This run uses the ASAP7 PDK with modified .lib files. The gates' delay, capacitance and power values were changed, so the results differ from those of the original ASAP7. The other PDK files (.lef, .gds, wire RC) are unchanged.

<file path="src/rtl/uart_tx_serializer.sv">
// uart_tx_serializer: FIFO-buffered 8N1 UART transmitter.
// Define UART_TX_PARITY_EN to insert an even-parity bit between the data and stop bits.
module uart_tx_serializer #(
  parameter int CLK_DIV    = 16,
  parameter int FIFO_DEPTH = 8,
  parameter int FIFO_AW    = 3
) (
  input  logic               clock,
  input  logic               reset,
  input  logic               in_valid,
  input  logic [7:0]         in_data,
  output logic               in_ready,
  output logic               tx,
  output logic               busy,
  output logic [FIFO_AW:0]   fifo_count
);
  localparam int BW = (CLK_DIV > 1) ? $clog2(CLK_DIV) : 1;
`ifdef UART_TX_PARITY_EN
  typedef enum logic [2:0] {IDLE, START, DATA, PAR, STOP} state_t;
`else
  typedef enum logic [2:0] {IDLE, START, DATA, STOP} state_t;
`endif
  state_t              state_q;
  logic [7:0]          mem_q [FIFO_DEPTH];
  logic [FIFO_AW-1:0]  wr_q, wr_d, rd_q, rd_d;
  logic [FIFO_AW:0]    cnt_q, cnt_d;
  logic [BW-1:0]       baud_q;
  logic [2:0]          bit_q;
  logic [7:0]          shift_q;
  logic                tx_q;
`ifdef UART_TX_PARITY_EN
  logic                par_q;
`endif
  logic                push, pop, baud_end;
  assign baud_end   = baud_q == BW'(CLK_DIV - 1);
  assign in_ready   = cnt_q != (FIFO_AW + 1)'(FIFO_DEPTH);
  assign push       = in_valid & in_ready;
  // The head byte leaves either from IDLE or at the last cycle of STOP, giving gap-free frames.
  assign pop        = (cnt_q != '0) & ((state_q == IDLE) | ((state_q == STOP) & baud_end));
  assign tx         = tx_q;
  assign busy       = (state_q != IDLE) | (cnt_q != '0);
  assign fifo_count = cnt_q;
  always_comb begin
    wr_d  = push ? wr_q + FIFO_AW'(1) : wr_q;
    rd_d  = pop ? rd_q + FIFO_AW'(1) : rd_q;
    cnt_d = cnt_q + {{FIFO_AW{1'b0}}, push} - {{FIFO_AW{1'b0}}, pop};
  end
  always_ff @(posedge clock) begin
    if (push) mem_q[wr_q] <= in_data;
  end
  always_ff @(posedge clock or negedge reset) begin
    if (!reset) begin
      wr_q    <= '0;
      rd_q    <= '0;
      cnt_q   <= '0;
      state_q <= IDLE;
      baud_q  <= '0;
      bit_q   <= '0;
      shift_q <= '0;
      tx_q    <= 1'b1;
`ifdef UART_TX_PARITY_EN
      par_q   <= 1'b0;
`endif
    end else begin
      wr_q   <= wr_d;
      rd_q   <= rd_d;
      cnt_q  <= cnt_d;
      baud_q <= (state_q == IDLE || baud_end) ? '0 : baud_q + BW'(1);
      if (pop) begin
        state_q <= START;
        shift_q <= mem_q[rd_q];
        bit_q   <= '0;
        tx_q    <= 1'b0;
`ifdef UART_TX_PARITY_EN
        par_q   <= ^mem_q[rd_q];
`endif
      end else begin
        case (state_q)
          START: if (baud_end) begin
            state_q <= DATA;
            tx_q    <= shift_q[0];
            shift_q <= shift_q >> 1;
            bit_q   <= '0;
          end
          DATA: if (baud_end) begin
            if (bit_q == 3'd7) begin
`ifdef UART_TX_PARITY_EN
              state_q <= PAR;
              tx_q    <= par_q;
`else
              state_q <= STOP;
              tx_q    <= 1'b1;
`endif
            end else begin
              bit_q   <= bit_q + 3'd1;
              tx_q    <= shift_q[0];
              shift_q <= shift_q >> 1;
            end
          end
`ifdef UART_TX_PARITY_EN
          PAR: if (baud_end) begin
            state_q <= STOP;
            tx_q    <= 1'b1;
          end
`endif
          STOP: if (baud_end) begin
            state_q <= IDLE;
            tx_q    <= 1'b1;
          end
          default: ;
        endcase
      end
    end
  end
endmodule

</file>
<file path="config.mk">
export PLATFORM = asap7
export DESIGN_NAME = uart_tx_serializer
export DESIGN_NICKNAME = d
export VERILOG_FILES = /design/src/rtl/uart_tx_serializer.sv
export SDC_FILE = /design/constraint.sdc
export NUM_CORES = 1
export LEC_CHECK = 0
export BC_NLDM_LIB_FILES = /design/modified/asap7sc7p5t_AO_RVT_FF_nldm_211120.lib /design/modified/asap7sc7p5t_INVBUF_RVT_FF_nldm_220122.lib /design/modified/asap7sc7p5t_OA_RVT_FF_nldm_211120.lib /design/modified/asap7sc7p5t_SIMPLE_RVT_FF_nldm_211120.lib /design/modified/asap7sc7p5t_SEQ_RVT_FF_nldm_220123.lib
export BUFFER_PORTS_ARGS = -buffer_cell BUFx4_ASAP7_75t_R
export CAP_MARGIN = 20
export CORE_MARGIN = 2.5
export CORE_UTILIZATION = 45
export CORNER = BC
export CTS_CLUSTER_DIAMETER = 8
export DETAILED_ROUTE_END_ITERATION = 8
export PLACE_DENSITY = 0.73
export SLEW_MARGIN = 20
export SYNTH_ARGS = -nofsm -noshare
export SYNTH_HDL_FRONTEND = slang
export SYNTH_SLANG_ARGS = --single-unit
</file>
<file path="constraint.sdc">
# times in ps, capacitances in fF
create_clock -name clock -period 610 [get_ports clock]
set_input_delay 30.5 -clock clock [delete_from_list [all_inputs] [get_ports clock]]
set_output_delay 30.5 -clock clock [all_outputs]
set_load 0.5 [all_outputs]
</file>
<file path="asap7_excerpts/config.mk">
# Some lines of asap7/config.mk
# The design's config.mk overrides what is set with ?=.
export DONT_USE_CELLS          = *x1p*_ASAP7* *xp*_ASAP7*
export DONT_USE_CELLS          += SDF* ICG*
export MIN_ROUTING_LAYER       ?= M2
export MIN_CLK_ROUTING_LAYER   ?= M4
export MAX_ROUTING_LAYER       ?= M7
</file>
<file path="asap7_excerpts/tech.lef">
# Some lines of asap7/lef/asap7_tech_1x_201209.lef
LAYER M1
  TYPE ROUTING ;
  DIRECTION VERTICAL ;
  PITCH 0.036 ;
  WIDTH 0.018 ;
END M1
LAYER M2
  TYPE ROUTING ;
  DIRECTION HORIZONTAL ;
  WIDTH 0.018 ;
  PITCH 0.045 0.036 ;
END M2
LAYER M3
  TYPE ROUTING ;
  DIRECTION VERTICAL ;
  PITCH 0.036 ;
  WIDTH 0.018 ;
END M3
LAYER M4
  TYPE ROUTING ;
  DIRECTION HORIZONTAL ;
  PITCH 0.048 ;
  WIDTH 0.024 ;
END M4
LAYER M5
  TYPE ROUTING ;
  DIRECTION VERTICAL ;
  PITCH 0.048 ;
  WIDTH 0.024 ;
END M5
LAYER M6
  TYPE ROUTING ;
  DIRECTION HORIZONTAL ;
  PITCH 0.064 ;
  WIDTH 0.032 ;
END M6
LAYER M7
  TYPE ROUTING ;
  DIRECTION VERTICAL ;
  PITCH 0.064 ;
  WIDTH 0.032 ;
  TYPE ROUTING ;
  DIRECTION VERTICAL ;
END M7
# Some lines of asap7/lef/asap7sc7p5t_28_R_1x_220121a.lef
SITE asap7sc7p5t
  CLASS CORE ;
  SIZE 0.054 BY 0.270 ;
END asap7sc7p5t
</file>
<file path="asap7_excerpts/setRC.tcl">
# Some lines of asap7/setRC.tcl
# Resistance in kohm and capacitance in fF, per um of wire. Final timing uses extracted values instead.
set_layer_rc -layer M2 -resistance 4.62311E-02 -capacitance 1.84542E-01
set_layer_rc -layer M3 -resistance 3.63251E-02 -capacitance 1.53955E-01
set_layer_rc -layer M4 -resistance 2.03083E-02 -capacitance 1.89434E-01
set_layer_rc -layer M5 -resistance 1.93005E-02 -capacitance 1.71593E-01
set_layer_rc -layer M6 -resistance 1.18619E-02 -capacitance 1.76146E-01
set_layer_rc -layer M7 -resistance 1.25311E-02 -capacitance 1.47030E-01
set_wire_rc -signal -resistance 3.23151E-02 -capacitance 1.73323E-01
set_wire_rc -clock -resistance 5.13971E-02 -capacitance 1.44549E-01
</file>
<file path="asap7_excerpts/modified/cells.lib">
/* Modified .lib (not the original ASAP7 values) */
/* Excerpt of the modified library that the flow read. Cells: for some kinds of gate, the type with
   the most instances after synthesis (run 1). It also covers part of the worst setup path after
   synthesis (run 1). Some of that path's arcs have their delay table, with only the index points
   near the path's slews and loads. Where several tables fit an arc's edges, the slowest sets its
   delay; tables that set no delay on this path are left out. The other tables are samples, cut to
   their first index points. All files have the units and conditions of the first. Other cells,
   attributes and tables are omitted. */
/* /design/modified/asap7sc7p5t_AO_RVT_FF_nldm_211120.lib (modified) */
library (asap7sc7p5t_AO_RVT_FF_nldm_211120) {
  delay_model : table_lookup;
  capacitive_load_unit (1,ff);
  leakage_power_unit : "1pW";
  time_unit : "1ps";
  voltage_unit : "1V";
  input_threshold_pct_fall : 50;
  input_threshold_pct_rise : 50;
  nom_voltage : 0.77;
  output_threshold_pct_fall : 50;
  output_threshold_pct_rise : 50;
  slew_lower_threshold_pct_fall : 10;
  slew_lower_threshold_pct_rise : 10;
  slew_upper_threshold_pct_fall : 90;
  slew_upper_threshold_pct_rise : 90;
  lu_table_template (delay_template_7x7_x1) {
    variable_1 : input_net_transition;
    variable_2 : total_output_net_capacitance;
  }
  power_lut_template (power_template_7x7_x1) {
    variable_1 : input_transition_time;
    variable_2 : total_output_net_capacitance;
  }
  cell (AO21x1_ASAP7_75t_R) {
    area : 0.08748;
    leakage_power () {
      value : 124.663;
    }
    pin (Y) {
      direction : output;
      function : "(A1 * A2) + (B)";
      max_capacitance : 46.08;
      internal_power () {
        related_pin : "B";
        when : "(!A1 * !A2)";
        rise_power (power_template_7x7_x1) {
          index_1 ("5, 10, 20");
          index_2 ("0.72, 1.44, 2.88");
          values ( \
            "0.105879, 0.11086, 0.115179", \
            "0.100795, 0.104893, 0.109364", \
            "0.097818, 0.101533, 0.106255" \
          );
        }
      }
    }
    pin (A1) {
      direction : input;
      capacitance : 0.533207;
    }
    pin (A2) {
      direction : input;
      capacitance : 0.545389;
    }
    pin (B) {
      direction : input;
      capacitance : 0.545638;
    }
  }
  cell (AOI211x1_ASAP7_75t_R) {
    area : 0.17496;
    pin (Y) {
      direction : output;
      function : "(!A1 * !B * !C) + (!A2 * !B * !C)";
      max_capacitance : 46.08;
      timing () {
        related_pin : "A2";
        timing_sense : negative_unate;
        timing_type : combinational;
        cell_rise (delay_template_7x7_x1) {
          index_1 ("10, 20");
          index_2 ("2.88, 5.76, 11.52");
          values ( \
            "16.7336, 26.4688, 45.8202", \
            "18.3013, 28.0449, 47.4647" \
          );
        }
      }
    }
    pin (A1) {
      direction : input;
      capacitance : 0.787562;
    }
    pin (A2) {
      direction : input;
      capacitance : 0.85742;
    }
    pin (B) {
      direction : input;
      capacitance : 0.838563;
    }
    pin (C) {
      direction : input;
      capacitance : 0.911325;
    }
  }
}
/* /design/modified/asap7sc7p5t_INVBUF_RVT_FF_nldm_220122.lib (modified) */
library (asap7sc7p5t_INVBUF_RVT_FF_nldm_211120) {
  lu_table_template (delay_template_7x7_x1) {
    variable_1 : input_net_transition;
    variable_2 : total_output_net_capacitance;
  }
  cell (BUFx3_ASAP7_75t_R) {
    area : 0.08748;
    leakage_power () {
      value : 245.274;
    }
    pin (Y) {
      direction : output;
      function : "A";
      max_capacitance : 92.16;
      timing () {
        related_pin : "A";
        timing_sense : positive_unate;
        timing_type : combinational;
        cell_rise (delay_template_7x7_x1) {
          index_1 ("5, 10, 20");
          index_2 ("1.44, 2.88");
          values ( \
            "11.2511, 12.8726", \
            "12.734, 14.3343", \
            "15.3507, 16.9702" \
          );
        }
      }
    }
    pin (A) {
      direction : input;
      capacitance : 0.582551;
    }
  }
  cell (INVx1_ASAP7_75t_R) {
    area : 0.04374;
    leakage_power () {
      value : 39.4656;
    }
    pin (Y) {
      direction : output;
      function : "!A";
      max_capacitance : 46.08;
      timing () {
        related_pin : "A";
        timing_sense : negative_unate;
        timing_type : combinational;
        cell_rise (delay_template_7x7_x1) {
          index_1 ("5, 10");
          index_2 ("0.72, 1.44");
          values ( \
            "6.33211, 8.73981", \
            "8.13408, 10.7901" \
          );
        }
      }
    }
    pin (A) {
      direction : input;
      capacitance : 0.738413;
    }
  }
}
/* /design/modified/asap7sc7p5t_OA_RVT_FF_nldm_211120.lib (modified) */
library (asap7sc7p5t_OA_RVT_FF_nldm_211120) {
  lu_table_template (delay_template_7x7_x1) {
    variable_1 : input_net_transition;
    variable_2 : total_output_net_capacitance;
  }
  cell (OA21x2_ASAP7_75t_R) {
    area : 0.10206;
    leakage_power () {
      value : 223.763;
    }
    pin (Y) {
      direction : output;
      function : "(A1 * B) + (A2 * B)";
      max_capacitance : 92.16;
      timing () {
        related_pin : "A1";
        timing_sense : positive_unate;
        timing_type : combinational;
        cell_rise (delay_template_7x7_x1) {
          index_1 ("5, 10");
          index_2 ("1.44, 2.88");
          values ( \
            "21.1453, 24.5666", \
            "23.1212, 26.5433" \
          );
        }
      }
    }
    pin (A1) {
      direction : input;
      capacitance : 0.513236;
    }
    pin (A2) {
      direction : input;
      capacitance : 0.538247;
    }
    pin (B) {
      direction : input;
      capacitance : 0.528146;
    }
  }
}
/* /design/modified/asap7sc7p5t_SIMPLE_RVT_FF_nldm_211120.lib (modified) */
library (asap7sc7p5t_SIMPLE_RVT_FF_nldm_250407) {
  lu_table_template (delay_template_7x7) {
    variable_1 : input_net_transition;
    variable_2 : total_output_net_capacitance;
  }
  power_lut_template (power_template_7x7) {
    variable_1 : input_transition_time;
    variable_2 : total_output_net_capacitance;
  }
  cell (AND2x2_ASAP7_75t_R) {
    area : 0.08748;
    cell_leakage_power : 155.362;
    leakage_power () {
      value : 155.362;
    }
    pin (Y) {
      direction : output;
      function : "(A * B)";
      max_capacitance : 92.16;
      timing () {
        related_pin : "A";
        timing_sense : positive_unate;
        timing_type : combinational;
        cell_rise (delay_template_7x7) {
          index_1 ("5, 10, 20");
          index_2 ("1.44, 2.88, 5.76");
          values ( \
            "16.419, 19.2304, 24.0801", \
            "17.5149, 20.3236, 25.167", \
            "19.4708, 22.2944, 27.152" \
          );
        }
      }
    }
    pin (A) {
      direction : input;
      capacitance : 0.429801;
    }
    pin (B) {
      direction : input;
      capacitance : 0.438528;
    }
  }
  cell (FAx1_ASAP7_75t_R) {
    area : 0.20412;
    cell_leakage_power : 193.422;
    leakage_power () {
      value : 193.422;
    }
    pin (CON) {
      direction : output;
      function : "(!A * !B) + (!A * !CI) + (!B * !CI)";
      max_capacitance : 46.08;
      timing () {
        related_pin : "CI";
        timing_sense : negative_unate;
        timing_type : combinational;
        when : "(!A * B)";
        cell_rise (delay_template_7x7) {
          index_1 ("5, 10");
          index_2 ("0.72, 1.44");
          values ( \
            "10.2408, 13.1913", \
            "11.3242, 14.2937" \
          );
        }
      }
    }
    pin (SN) {
      direction : output;
      function : "(A * B * !CI) + (A * !B * CI) + (!A * B * CI) + (!A * !B * !CI)";
      max_capacitance : 46.08;
    }
    pin (A) {
      direction : input;
      capacitance : 1.63462;
    }
    pin (B) {
      direction : input;
      capacitance : 1.79358;
    }
    pin (CI) {
      direction : input;
      capacitance : 1.32103;
    }
  }
  cell (NAND2x1_ASAP7_75t_R) {
    area : 0.08748;
    cell_leakage_power : 189.129;
    leakage_power () {
      value : 189.129;
    }
    pin (Y) {
      direction : output;
      function : "(!A) + (!B)";
      max_capacitance : 46.08;
      timing () {
        related_pin : "A";
        timing_sense : negative_unate;
        timing_type : combinational;
        cell_rise (delay_template_7x7) {
          index_1 ("5, 10");
          index_2 ("0.72, 1.44");
          values ( \
            "8.45288, 10.6353", \
            "10.2394, 12.4349" \
          );
        }
      }
      internal_power () {
        related_pin : "B";
        rise_power (power_template_7x7) {
          index_1 ("5, 10");
          index_2 ("0.72, 1.44, 2.88");
          values ( \
            "0.227913, 0.249183, 0.268644", \
            "0.20787, 0.226324, 0.247788" \
          );
        }
      }
    }
    pin (A) {
      direction : input;
      capacitance : 1.10056;
    }
    pin (B) {
      direction : input;
      capacitance : 1.10216;
    }
  }
  cell (NOR2x1_ASAP7_75t_R) {
    area : 0.08748;
    cell_leakage_power : 69.7268;
    leakage_power () {
      value : 69.7268;
    }
    pin (Y) {
      direction : output;
      function : "(!A * !B)";
      max_capacitance : 46.08;
      timing () {
        related_pin : "A";
        timing_sense : negative_unate;
        timing_type : combinational;
        cell_rise (delay_template_7x7) {
          index_1 ("5, 10");
          index_2 ("0.72, 1.44, 2.88");
          values ( \
            "6.52121, 8.33682, 11.8879", \
            "7.69256, 9.56612, 13.135" \
          );
        }
      }
    }
    pin (A) {
      direction : input;
      capacitance : 0.893341;
    }
    pin (B) {
      direction : input;
      capacitance : 0.905436;
    }
  }
  cell (OR2x2_ASAP7_75t_R) {
    area : 0.08748;
    pin (Y) {
      direction : output;
      function : "(A) + (B)";
      max_capacitance : 92.16;
      timing () {
        related_pin : "B";
        timing_sense : positive_unate;
        timing_type : combinational;
        cell_fall (delay_template_7x7) {
          index_1 ("5, 10");
          index_2 ("1.44, 2.88, 5.76");
          values ( \
            "13.9535, 16.0582, 19.5857", \
            "15.2355, 17.3439, 20.8695" \
          );
        }
      }
    }
    pin (A) {
      direction : input;
      capacitance : 0.545413;
    }
    pin (B) {
      direction : input;
      capacitance : 0.54344;
    }
  }
  cell (OR3x1_ASAP7_75t_R) {
    area : 0.08748;
    cell_leakage_power : 130.324;
    leakage_power () {
      value : 130.324;
    }
    pin (Y) {
      direction : output;
      function : "(A) + (B) + (C)";
      max_capacitance : 46.08;
    }
    pin (A) {
      direction : input;
      capacitance : 0.62101;
    }
    pin (B) {
      direction : input;
      capacitance : 0.582528;
    }
    pin (C) {
      direction : input;
      capacitance : 0.613955;
    }
  }
  cell (OR4x2_ASAP7_75t_R) {
    area : 0.11664;
    pin (Y) {
      direction : output;
      function : "(A) + (B) + (C) + (D)";
      max_capacitance : 92.16;
      timing () {
        related_pin : "A";
        timing_sense : positive_unate;
        timing_type : combinational;
        cell_fall (delay_template_7x7) {
          index_1 ("20, 40");
          index_2 ("1.44, 2.88, 5.76, 11.52");
          values ( \
            "27.1369, 29.9473, 34.4605, 41.8426", \
            "31.9757, 34.7918, 39.2719, 46.6601" \
          );
        }
      }
    }
    pin (A) {
      direction : input;
      capacitance : 0.624105;
    }
    pin (B) {
      direction : input;
      capacitance : 0.583271;
    }
    pin (C) {
      direction : input;
      capacitance : 0.581099;
    }
    pin (D) {
      direction : input;
      capacitance : 0.598229;
    }
  }
  cell (TIEHIx1_ASAP7_75t_R) {
    area : 0.04374;
    cell_leakage_power : 2.08428;
    leakage_power () {
      value : 2.08428;
    }
    pin (H) {
      direction : output;
      function : "1";
    }
  }
  cell (XNOR2x2_ASAP7_75t_R) {
    area : 0.16038;
    cell_leakage_power : 313.361;
    leakage_power () {
      value : 313.361;
    }
    pin (Y) {
      direction : output;
      function : "(A * B) + (!A * !B)";
      max_capacitance : 92.16;
      timing () {
        related_pin : "A";
        timing_sense : negative_unate;
        timing_type : combinational;
        when : "!B";
        cell_fall (delay_template_7x7) {
          index_1 ("20, 40, 80, 160");
          index_2 ("1.44, 2.88");
          values ( \
            "29.0804, 31.7228", \
            "32.4188, 35.0616", \
            "37.0031, 39.6403", \
            "43.0811, 45.7283" \
          );
        }
      }
      timing () {
        related_pin : "B";
        timing_sense : non_unate;
        timing_type : combinational;
        cell_rise (delay_template_7x7) {
          index_1 ("5, 10");
          index_2 ("1.44, 2.88");
          values ( \
            "20.8888, 23.2301", \
            "22.4004, 24.7345" \
          );
        }
      }
    }
    pin (A) {
      direction : input;
      capacitance : 1.11471;
    }
    pin (B) {
      direction : input;
      capacitance : 1.04477;
    }
  }
}
/* /design/modified/asap7sc7p5t_SEQ_RVT_FF_nldm_220123.lib (modified) */
library (asap7sc7p5t_SEQ_RVT_FF_nldm_220123) {
  lu_table_template (delay_template_7x7) {
    variable_1 : input_net_transition;
    variable_2 : total_output_net_capacitance;
  }
  power_lut_template (passive_power_template_7x1) {
    variable_1 : input_transition_time;
  }
  cell (DFFASRHQNx1_ASAP7_75t_R) {
    area : 0.37908;
    pin (QN) {
      direction : output;
      function : "IQN";
      max_capacitance : 46.08;
      timing () {
        related_pin : "CLK";
        timing_sense : non_unate;
        timing_type : rising_edge;
        cell_fall (delay_template_7x7) {
          index_1 ("5, 10");
          index_2 ("1.44, 2.88, 5.76");
          values ( \
            "41.2495, 47.6917, 57.5177", \
            "42.8175, 49.2604, 59.0834" \
          );
        }
      }
    }
    pin (CLK) {
      direction : input;
      capacitance : 0.483026;
    }
    pin (D) {
      direction : input;
      capacitance : 0.598492;
    }
    pin (RESETN) {
      direction : input;
      capacitance : 0.770793;
    }
    pin (SETN) {
      direction : input;
      capacitance : 1.11788;
    }
    ff (IQN,IQNN) {
      clear : "!SETN";
      clocked_on : "CLK";
      next_state : "!D";
      preset : "!RESETN";
    }
  }
  cell (DFFHQNx1_ASAP7_75t_R) {
    area : 0.2916;
    leakage_power () {
      value : 210.977;
    }
    pin (QN) {
      direction : output;
      function : "IQN";
      max_capacitance : 46.08;
    }
    pin (CLK) {
      direction : input;
      capacitance : 0.50113;
      internal_power () {
        when : "(!D * !QN)";
        fall_power (passive_power_template_7x1) {
          index_1 ("5, 10");
          values ( \
            "0.678842, 0.673363" \
          );
        }
      }
    }
    pin (D) {
      direction : input;
      capacitance : 0.596496;
    }
    ff (IQN,IQNN) {
      clocked_on : "CLK";
      next_state : "!D";
    }
  }
}
</file>
# results with the modified .lib
Cells and area after synthesis (run 1), for the excerpt's cell types:

Cells by type
* NAND2x1: count 95, total area 8.311 um^2
* DFFHQNx1: count 64, total area 18.662 um^2
* AO21x1: count 56, total area 4.899 um^2
* NOR2x1: count 54, total area 4.724 um^2
* DFFASRHQNx1: count 28, total area 10.614 um^2
* OA21x2: count 25, total area 2.552 um^2
* INVx1: count 21, total area 0.919 um^2
* BUFx3: count 18, total area 1.575 um^2
* XNOR2x2: count 9, total area 1.443 um^2
* AND2x2: count 9, total area 0.787 um^2
* OR3x1: count 7, total area 0.612 um^2
* AOI211x1: count 2, total area 0.350 um^2
* OR4x2: count 2, total area 0.233 um^2
* OR2x2: count 2, total area 0.175 um^2
* FAx1: count 1, total area 0.204 um^2
* TIEHIx1: count 1, total area 0.044 um^2
* types not in the excerpt (22): count 70, total area 8.908 um^2
* all cells: count 464, total area 65.012 um^2

Slew, load and delay along the worst setup path after synthesis (run 1):

Ideal clock, no wire load.

* path kind: register to register
* clock arrival at the launching flip-flop: 0.0 ps

Arcs
* DFFASRHQNx1: pins CLK to QN, edge in and out rise to fall, slew at the input 0.0 ps, load 3.71 fF, cell delay 48.9 ps
* OR4x2: pins A to Y, edge in and out fall to fall, slew at the input 31.4 ps, load 4.98 fF, cell delay 36.0 ps
* AOI211x1: pins A2 to Y, edge in and out fall to rise, slew at the input 18.5 ps, load 4.69 fF, cell delay 24.2 ps
* XNOR2x2: pins A to Y, edge in and out rise to fall, slew at the input 42.4 ps, load 1.49 fF, cell delay 32.8 ps
* OR2x2: pins B to Y, edge in and out fall to fall, slew at the input 9.7 ps, load 1.32 fF, cell delay 15.0 ps
* FAx1: pins CI to CON, edge in and out fall to rise, slew at the input 7.1 ps, load 1.11 fF, cell delay 12.3 ps
* XNOR2x2: pins A to Y, edge in and out rise to fall, slew at the input 22.3 ps, load 0.95 fF, cell delay 28.6 ps
* XNOR2x2: pins B to Y, edge in and out fall to rise, slew at the input 7.7 ps, load 0.60 fF, cell delay 20.3 ps

* arrival: 218.1 ps
* required time: 595.0 ps
* slack: 376.9 ps

# results with the modified .lib
==> impl_results.md, run 1 <==
- Outcome: complete, no violations
- Initial Utilization: 46.9%
- GPL Wtd Cong: 0.560
- Post-Layout Cell Count: 582
- CP Launch Type: flip-flop
- First-pass GRT wire length: 1880 µm
- Synth area leader: DFFHQNx1
- Synth cell types: 38
- WP data required: 643 ps
- DIE HEIGHT: 17.0 µm
- R2R cell count: 7
- # IOs: 18
- Clock slew seen by the registers of the worst setup and hold paths: 20 ps
- WP data arrival: 360 ps
- Largest cells by area after synthesis: DFFHQNx1 29%, DFFASRHQNx1 16%, NAND2x1 13%
- Yosys top cell area share: 28.7%
- Crit path kind: reg2reg
- Setup Skew: 3.29 ps
- Clock Latency Late Sink: 47 ps
- Port bufs: 17
- GR Util M2: 11.4%
- Setup TNS: 0 ps
- CTS resizes: 0
- Most common cell after layout, fill and taps aside: NAND2x1
- Net switching power figure: 0.272 mW
- # Post-CTS Setup Buffers: 0
- Warnings from Yosys: 1
- Mean Syn Cell Area: 0.140 µm²
- Area Growth Syn to Fin: 7.60%
- Fin crit share: 53.7%
- Antenna diode count: 0
- Vias in the first global route: 3696
- Hold Path Class: in2reg
- Most Crowded Layer GR: M2
- Period minus WS final: 328 ps
- WL M4: 85 µm
- Clk buf depth: 2
- DR vias: 4097
- Mapped Cells: 464
- DIE AREA: 290 µm²
- DR WL/cell: 2.02 µm
- Final Setup Violations: 0
- Multi-input logic area: 31.7 µm²
- Pint: 0.647 mW
- Worst Hold End: mem_q[5][5]$_DFFE_PP_
- Leading cell types in the layout, fill and taps excluded: 95 x NAND2x1, 64 x DFFHQNx1, 56 x AO21x1, 54 x NOR2x1
- Syn Std Cell Area: 65.0 µm²
- Initial drt markers: 95
- DRT Wirelength: 1180 µm
- Worst relative slew slack: 61.2%
- TritonRoute pass-1 iters: 4
- CTS tree: built
- Total GRT Usage: 5.09%
- RSZ-0062 raised after global routing: no
- Final nets: 503
- M4 Usage GRT: 1.33%
- Highest clock rate: 3.05 GHz
- Register share of total power: 47.1%
- R2r startpoint: rd_q[0]$_DFFE_PN0P_
- Area after DPL: 67.6 µm²
- Power Density: 13100 nW/µm²
- R2R Setup Slk: 282 ps
- Post-CTS Hold Fix Bufs: 1
- GR Layer Usage M3: 10.2%
- Net Sw Frac: 29.6%
- DP Cell Count: 562
- Final HPWL DP: 788 µm
- Core area: 139 µm²
- Max-Cap Viols: 0
- Grt ovf: 0
- Fillers: 677
- # clock sinks: 92
- Post-route DRC: 0
- Wire length on M2: 482 µm
- Register area share after synthesis: 45.0%
- Root Buffer: BUFx4
- Clk pwr share: 19.6%
- Final Hold Viols: 0
- Post-layout util: 50.5%
- M3 WL: 576 µm
- Chip Width: 17.0 µm
- CP endpoint kind: flip-flop
- Vias per cell: 7.04
- Maximum fanout along the worst path: 39
- H-tree depth: 3
- Worst Hold Depth: 2
- Reg area: 29.3 µm²
- Worst slew pin tran: 124 ps
- Worst r2r dst: shift_q[3]$_DFFE_PN0P_
- Worst min-delay path startpoint: in_data[5]
- TritonCTS buffer count: 9
- Final design area excluding fillers: 70.0 µm²
- Pin count of the biggest net entering global routing: 40
- LEAKAGE: 72.1 nW
- Comb pwr share: 33.2%
- Share of cells above drive strength 1: 24.0%
- Max rail drop VDD: 4.50 mV
- Synth Flop Type: DFFHQNx1
- Post-synth ARST share: 30.4%
- Row cnt: 43
- Max-slew violation count: 0
- Post-route ant nets: 0
- Yosys reg bits: 92
-- cell usage after synthesis, types with 3 or more instances --
library cell  instances
DFFASRHQNx1          28
BUFx2                13
BUFx3                18
NOR2x1               54
OA211x2               7
OA21x2               25
AO21x1               56
AND3x1                4
XNOR2x2               9
OA31x2                7
AND2x2                9
AO33x2               14
OR4x1                 3
DFFHQNx1             64
AND4x1                5
NAND2x1              95
OR3x1                 7
INVx1                21
-- cell families (layout without fill, tap and decap cells) --
group / count (synthesis) / in the layout / synth area share, %
simple gates: 185 / 185 / 25.5
flops: 92 / 92 / 45.0
compound gates: 118 / 118 / 20.1
buf+inv: 55 / 60 / 6.10
other cells: 1 / 28 / 0.0673
xor+xnor: 11 / 11 / 2.71
fa+ha+maj: 2 / 2 / 0.516
-- power by group through the flow --
stage | clock network, mW | logic, mW | registers [mW]
CTS | 0.182 | 0.306 | 0.434
floorplan | 0 | 0.290 | 0.424
global route | 0.188 | 0.321 | 0.439
detailed placement | 0 | 0.304 | 0.441
global placement | 0 | 0.300 | 0.442
finish | 0.181 | 0.306 | 0.433
-- how the worst max path moves through the flow --
stage | start | to | slack [ps] | cells past startpoint
global route | rd_q[0]$_DFFE_PN0P_ | shift_q[1]$_DFFE_PN0P_ | 272 | 7
CTS | rd_q[0]$_DFFE_PN0P_ | shift_q[3]$_DFFE_PN0P_ | 291 | 7
floorplan | baud_q[0]$_DFF_PN0_ | fifo_count[2]$_DFF_PN0_ | 377 | 7
global placement | rd_q[0]$_DFFE_PN0P_ | shift_q[3]$_DFFE_PN0P_ | 301 | 7
detailed placement | rd_q[0]$_DFFE_PN0P_ | shift_q[3]$_DFFE_PN0P_ | 295 | 7
finish | rd_q[0]$_DFFE_PN0P_ | shift_q[3]$_DFFE_PN0P_ | 282 | 7
-- per-stage QoR --
stage               hold WS, ps  worst slack, ps  power, mW
floorplan                  4.19              377      0.714
global placement           38.6              301      0.741
detailed placement         39.1              295      0.745
CTS                       0.568              291      0.921
global route              0.141              272      0.947
finish                     2.84              282      0.919
-- state kept, by name (all words and copies together), names as in the netlist --
name	flops
state_q	2
tx	1
shift_q	8
wr_q	3
baud_q	4
bit_q	3
mem_q	64
rd_q	3
fifo_count	4
-- metal layers --
metal	up-vias	share of wire, %
M5	0	2.6
M2	2298	41
M4	25	7.2
M3	192	49
M6	0	0
M1	1582	-
M7	-	0
-- layout make-up --
cell class	count	share of cell area, %
Multi-Input combinational cell	316	45.4
Sequential cell	92	41.9
Tap cell	86	3.58
Timing Repair Buffer	23	3.15
Clock buffer	13	2.63
Tie cell	28	1.75
Inverter	21	1.31
Clock inverter	3	0.375
-- critical path: stages (launching register included) --
cell	delay [ps]
DFFASRHQNx1	41
BUFx3	40
INVx1	79
BUFx3	45
NAND2x1	19
AO33x2	22
OA31x2	24
OA21x2	22
Note: power is estimated with default switching activity, not from simulation.
==> run 2: changes to the inputs <==
clock period = 310 ps   (was 610 ps; I/O delays follow)
# results with the modified .lib
==> impl_results.md, run 2 (synthesis gave the netlist of run 1 again) <==
- Final design area excluding fillers: 71.7 µm² (+2.5%)
- GPL Wtd Cong: 0.542 (-3.1%)
- DIE HEIGHT: 17.0 µm (unchanged)
- Clock Latency Late Sink: 47 ps (about the same)
- DR WL/cell: 1.93 µm (-4.3%)
- RSZ-0062 raised after global routing: no
- Setup TNS: 0 ps (unchanged)
- Post-route DRC: 0 (unchanged)
- Setup Skew: 2.83 ps (-0.457 ps)
- Largest reg by FF count: mem_q
- Clk pwr share: 21.7% (+2.1 points)
- CP max stage cell: DFFASRHQNx1
- Port bufs: 17 (unchanged)
- Worst Setup SP: state_q[1]$_DFFE_PN0P_
- Root Buffer: BUFx4
- Max rail drop VDD: 9.79 mV (+120%)
- Period minus WS final: 257 ps (-70.5 ps)
- Tot Pwr: 1.86 mW (+100%)
- Most common cell after layout, fill and taps aside: NAND2x1
- CP max stage delay: 63 ps (-16 ps)
- Max-Cap Viols: 0 (unchanged)
- First-pass GRT wire length: 1870 µm (-0.58%)
- Clk buf depth: 2 (unchanged)
- Comb pwr share: 32.9% (-0.3 points)
- Core area: 139 µm² (unchanged)
- Grt ovf: 0 (unchanged)
- Net Sw Frac: 28.4% (-1.1 points)
- LEAKAGE: 74.9 nW (+3.9%)
- Pint: 1.33 mW (+110%)
- Final Setup Violations: 0 (unchanged)
- Wire length on M2: 449 µm (-6.8%)
- Outcome: complete, no violations
- CTS resizes: 0 (unchanged)
- Initial Utilization: 46.9% (unchanged)
- Clock slew seen by the registers of the worst setup and hold paths: 20 ps (about the same)
- DRT Wirelength: 1160 µm (-1.2%)
- CP Launch Type: flip-flop
- Crit path kind: reg2reg
- WL M4: 104 µm (+22%)
- Post-route ant nets: 0 (unchanged)
- Highest clock rate: 3.89 GHz (+27%)
- Buffers and inverters on the worst path: 0 (-3)
- Final Hold Viols: 0 (unchanged)
- Area after DPL: 67.9 µm² (+0.52%)
- Worst path cell trace: NAND2x1, AOI211x1, XNOR2x2, OR2x2, FAx1, XNOR2x2, XNOR2x2
- H-tree depth: 3 (unchanged)
- Final nets: 522 (+3.8%)
- Hold_ws: 3.08 ps (+0.240 ps)
- Hold Path Class: in2async
- Initial drt markers: 93 (-2.1%)
- Pin count of the biggest net entering global routing: 29 (-28%)
- TritonRoute pass-1 iters: 4 (unchanged)
- M3 WL: 587 µm (+1.9%)
- WP data required: 343 ps (-299 ps)
- Vias in the first global route: 3757 (+1.7%)
- Maximum fanout along the worst path: 8 (-79%)
- Antenna diode count: 0 (unchanged)
- Fin crit share: 83.0% (+29 points)
- CP endpoint kind: flip-flop
- Net switching power figure: 0.528 mW (+94%)
- Top Registers: mem_q: 64 flops, shift_q: 8 flops
- Area Growth Syn to Fin: 10.3%
- Register share of total power: 45.5% (-1.6 points)
- Vias per cell: 6.85 (-2.7%)
- DR vias: 4116 (+0.46%)
- Crit path max-delay family: XOR/XNOR gates
- Total GRT Usage: 5.06% (-0.027 points)
- Chip Width: 17.0 µm (unchanged)
- Max-slew violation count: 0 (unchanged)
- Row cnt: 43 (unchanged)
- Share of cells above drive strength 1: 26.8% (+2.8 points)
- CTS tree: built
- DP Cell Count: 566 (+0.71%)
- # IOs: 18 (unchanged)
- Post-Layout Cell Count: 601 (+3.3%)
- R2r startpoint: state_q[1]$_DFFE_PN0P_
- DIE AREA: 290 µm² (unchanged)
- Max reg flops: 64 (unchanged)
- TritonCTS buffer count: 9 (unchanged)
- Leading cell types in the layout, fill and taps excluded: 95 x NAND2x1, 64 x DFFHQNx1, 56 x AO21x1, 54 x NOR2x1
- # clock sinks: 92 (unchanged)
- Worst slew pin tran: 117 ps (-6.80 ps)
- Final HPWL DP: 768 µm (-2.6%)
- Worst relative slew slack: 63.3% (+2.1 points)
- Power Density: 25900 nW/µm² (+97%)
- WP data arrival: 291 ps (-70 ps)
- Most used cell, CP: XNOR2x2
-- run 2: changes by cell type in the layout (fill, tap and decap cells not counted), sizes merged --
cell / change
BUF: +19
-- run 2: worst register-to-register path, delay by kind of cell, from the launching register on --
family                     cells  stage delay (ps)
AOI/OAI and AO/OA              1               36
xor gates and xnor gates       3               81
adders and majority gates      1               13
DFF                            1               63
and+or+nand+nor                2               51
-- run 2: through the flow --
stage | setup WS, ps | util [%]
global placement | 61.7 | 49.0
detailed placement | 58.2 | 49.0
CTS | 53.6 | 51.8
finish | 52.7 | 51.8
floorplan | 76.9 | -
global route | 46.4 | 51.8
-- run 2: path summary, 6_finish.rpt --
path	end	slack (ps)	cells after the start
setup / recovery	fifo_count[2]$_DFF_PN0_	53	7
hold / removal	fifo_count[2]$_DFF_PN0_	3	3
setup reg to reg	fifo_count[2]$_DFF_PN0_	53	7
hold reg to reg	baud_q[3]$_DFF_PN0_	40	1
max in group asynchronous	tx$_DFFE_PN1P_	258	3
min in group clock	mem_q[7][1]$_DFFE_PP_	4	3
-- run 2: layout make-up --
cell class                      count  area, µm²
Fill cell                         693       66.8
Multi-Input combinational cell    316       31.7
Sequential cell                    92       29.3
Timing Repair Buffer               42       3.65
Tap cell                           86       2.51
Clock buffer                       13       2.23
Tie cell                           28       1.22
Inverter                           21      0.919
Clock inverter                      3      0.204
-- run 2: what timing repair did --
item | 4_1_cts | 5_1_grt
hold endpoints to repair | 93 | 0
hold buffers | 19 | 0
setup buffers | 0 | 0
-- run 2: power by group through the flow --
stage	Combinational (mW)	Clock, mW	Sequential (mW)
global placement	0.596	0	0.858
floorplan	0.570	0	0.834
detailed placement	0.602	0	0.860
CTS	0.612	0.406	0.845
global route	0.641	0.419	0.855
finish	0.610	0.403	0.845
-- run 2: layer usage --
metal | GRT usage (%) | share of wire (%) | vias up
M1 | - | - | 1620
M2 | 11.3 | 39 | 2262
M3 | 10.1 | 51 | 212
M4 | 1.82 | 9.0 | 22
M5 | 1.30 | 1.8 | 0
M6 | 0 | 0 | 0
M7 | 0 | 0 | -
==> run 3: changes to the inputs <==
clock period = 240 ps   (was 310 ps; I/O delays follow)
# results with the modified .lib
==> impl_results.md, run 3 (synthesis gave the netlist of run 1 again) <==
- Setup TNS: 0 ps (unchanged)
- Row cnt: 43 (unchanged)
- Clock slew seen by the registers of the worst setup and hold paths: 19 ps (about the same)
- Initial drt markers: 93 (unchanged)
- Pin count of the biggest net entering global routing: 30 (+3.4%)
- Max reg flops: 64 (unchanged)
- Grt ovf: 0 (unchanged)
- Vias per cell: 6.70 (-2.2%)
- Final Hold Viols: 1 (+1)
- Post-route DRC: 0 (unchanged)
- CTS tree: built
- First-pass GRT wire length: 1910 µm (+2.2%)
- Top Registers: mem_q: 64 flops, shift_q: 8 flops
- WP data required: 275 ps (-69 ps)
- DR WL/cell: 1.87 µm (-3.5%)
- WP data arrival: 268 ps (-23 ps)
- Max-slew violation count: 0 (unchanged)
- Root Buffer: BUFx4
- Antenna diode count: 0 (unchanged)
- Worst slew pin tran: 94.0 ps (-23.4 ps)
- # Post-CTS Setup Buffers: 0 (unchanged)
- DR vias: 4180 (+1.6%)
- Clock Latency Late Sink: 47 ps (about the same)
- M3 WL: 564 µm (-3.9%)
- Highest clock rate: 4.29 GHz (+10%)
- Max-Cap Viols: 0 (unchanged)
- Largest reg by FF count: mem_q
- Share of cells above drive strength 1: 29.9% (+3.1 points)
- Final nets: 545 (+4.4%)
- Multi-input logic area: 31.7 µm² (unchanged)
- Worst Setup SP: fifo_count[1]$_DFF_PN0_
- Worst r2r dst: fifo_count[2]$_DFF_PN0_
- Fin crit share: 97.2% (+14 points)
- LEAKAGE: 78.1 nW (+4.3%)
- Setup Skew: 3.17 ps (+0.343 ps)
- R2r startpoint: fifo_count[1]$_DFF_PN0_
- Initial Utilization: 46.9% (unchanged)
- TritonRoute pass-1 iters: 3 (-1)
- Area Growth Syn to Fin: 12.4%
- R2R Setup Slk: 7 ps (-46 ps)
- Wire length on M2: 489 µm (+8.9%)
- CP Launch Type: flip-flop
- Vias in the first global route: 3878 (+3.2%)
- Fillers: 699 (+0.87%)
- # IOs: 18 (unchanged)
- Maximum fanout along the worst path: 6 (-2)
- Period minus WS final: 233 ps (-24.2 ps)
- Total GRT Usage: 5.12% (+0.062 points)
- Hold Path Class: in2async
- TritonCTS buffer count: 9 (unchanged)
- Violated checks: hold timing
- H-tree depth: 3 (unchanged)
- WL M4: 76 µm (-27%)
- Leading cell types in the layout, fill and taps excluded: 95 x NAND2x1, 64 x DFFHQNx1, 56 x AO21x1, 54 x NOR2x1
- Worst relative slew slack: 70.6% (+7.3 points)
- Post-route ant nets: 0 (unchanged)
- Chip Width: 17.0 µm (unchanged)
- DIE AREA: 290 µm² (unchanged)
- Final Setup Violations: 0 (unchanged)
- CP endpoint kind: flip-flop
- Final HPWL DP: 767 µm (-0.13%)
- DIE HEIGHT: 17.0 µm (unchanged)
- Critical path endpoint: fifo_count[2]$_DFF_PN0_
- Most common cell after layout, fill and taps aside: NAND2x1
- Outcome: finished, violations left
- Max rail drop VDD: 10.8 mV (+10%)
- Crit path kind: reg2reg
- Port bufs: 17 (unchanged)
- GPL Wtd Cong: 0.529 (-2.3%)
- Core area: 139 µm² (unchanged)
- DRT Wirelength: 1160 µm (+0.17%)
- Clk buf depth: 2 (unchanged)
- Power Density: 31400 nW/µm² (+21%)
- RSZ-0062 raised after global routing: no
- Hold_ws: -0.327 ps (-3.41 ps)
- # clock sinks: 92 (unchanged)
- R2R cell count: 7 (unchanged)
- Reg area: 29.3 µm² (unchanged)
## run 3: cell types whose count changed in the layout (fill, tap and decap cells not counted), sizes merged
cell	delta
BUF	+23
## run 3: worst min path at each step
stage,end,start,depth (start not counted),slack [ps]
detailed placement,baud_q[0]$_DFF_PN0_,reset,1,21
global placement,baud_q[0]$_DFF_PN0_,reset,1,20
finish,baud_q[0]$_DFF_PN0_,reset,3,-0.3
global route,mem_q[3][5]$_DFFE_PP_,in_data[5],3,0.8
floorplan,tx$_DFFE_PN1P_,reset,0,-14
CTS,mem_q[3][2]$_DFFE_PP_,in_data[2],3,0.3
## run 3: through the flow
step	power (mW)	setup WS [ps]	area, µm²	instances	util, %
CTS	2.30	8.53	72.8	620	52.5
global route	2.37	3.01	73.0	624	52.7
floorplan	1.81	6.93	66.2	491	-
finish	2.29	6.83	73.0	624	52.7
global placement	1.90	15.5	69.5	583	50.2
detailed placement	1.92	11.0	69.5	583	50.2
## run 3: critical path: stages, from the launching register on
cell         delay (ps)
DFFASRHQNx1          60
NAND3x1              26
OA21x2               29
XNOR2x2              28
OR2x2                15
FAx1                 13
XNOR2x2              29
XNOR2x2              21
## run 3: report_power, final
part,total (mW),switching [mW],internal (mW)
Clock,0.386,0.194,0.192
Sequential,1.09,0.199,0.889
Combinational,0.820,0.291,0.529
Total,2.29,0.684,1.61
## run 3: layout make-up
type / count / share of cell area [%]
well taps: 86 / 3.43
clock inverters: 3 / 0.339
tie cells: 28 / 1.68
multi-input cells: 316 / 43.4
flip-flops and latches: 92 / 40.1
repair buffers: 65 / 7.78
clock buffers: 13 / 2.00
inverters: 21 / 1.26
## run 3: metal layers
| layer | global-route usage [%] | part of all wire, % | up-vias |
|---|---|---|---|
| M7 | 0 | 0 | - |
| M6 | 0 | 0 | 0 |
| M5 | 1.77 | 2.8 | 0 |
| M4 | 1.20 | 6.5 | 23 |
| M3 | 9.99 | 48 | 164 |
| M2 | 11.9 | 42 | 2327 |
| M1 | - | - | 1666 |
## run 3: repair_timing
action	in CTS	in global routing
resized for setup	0	0
hold buffers	21	4
hold endpoints to repair	93	7
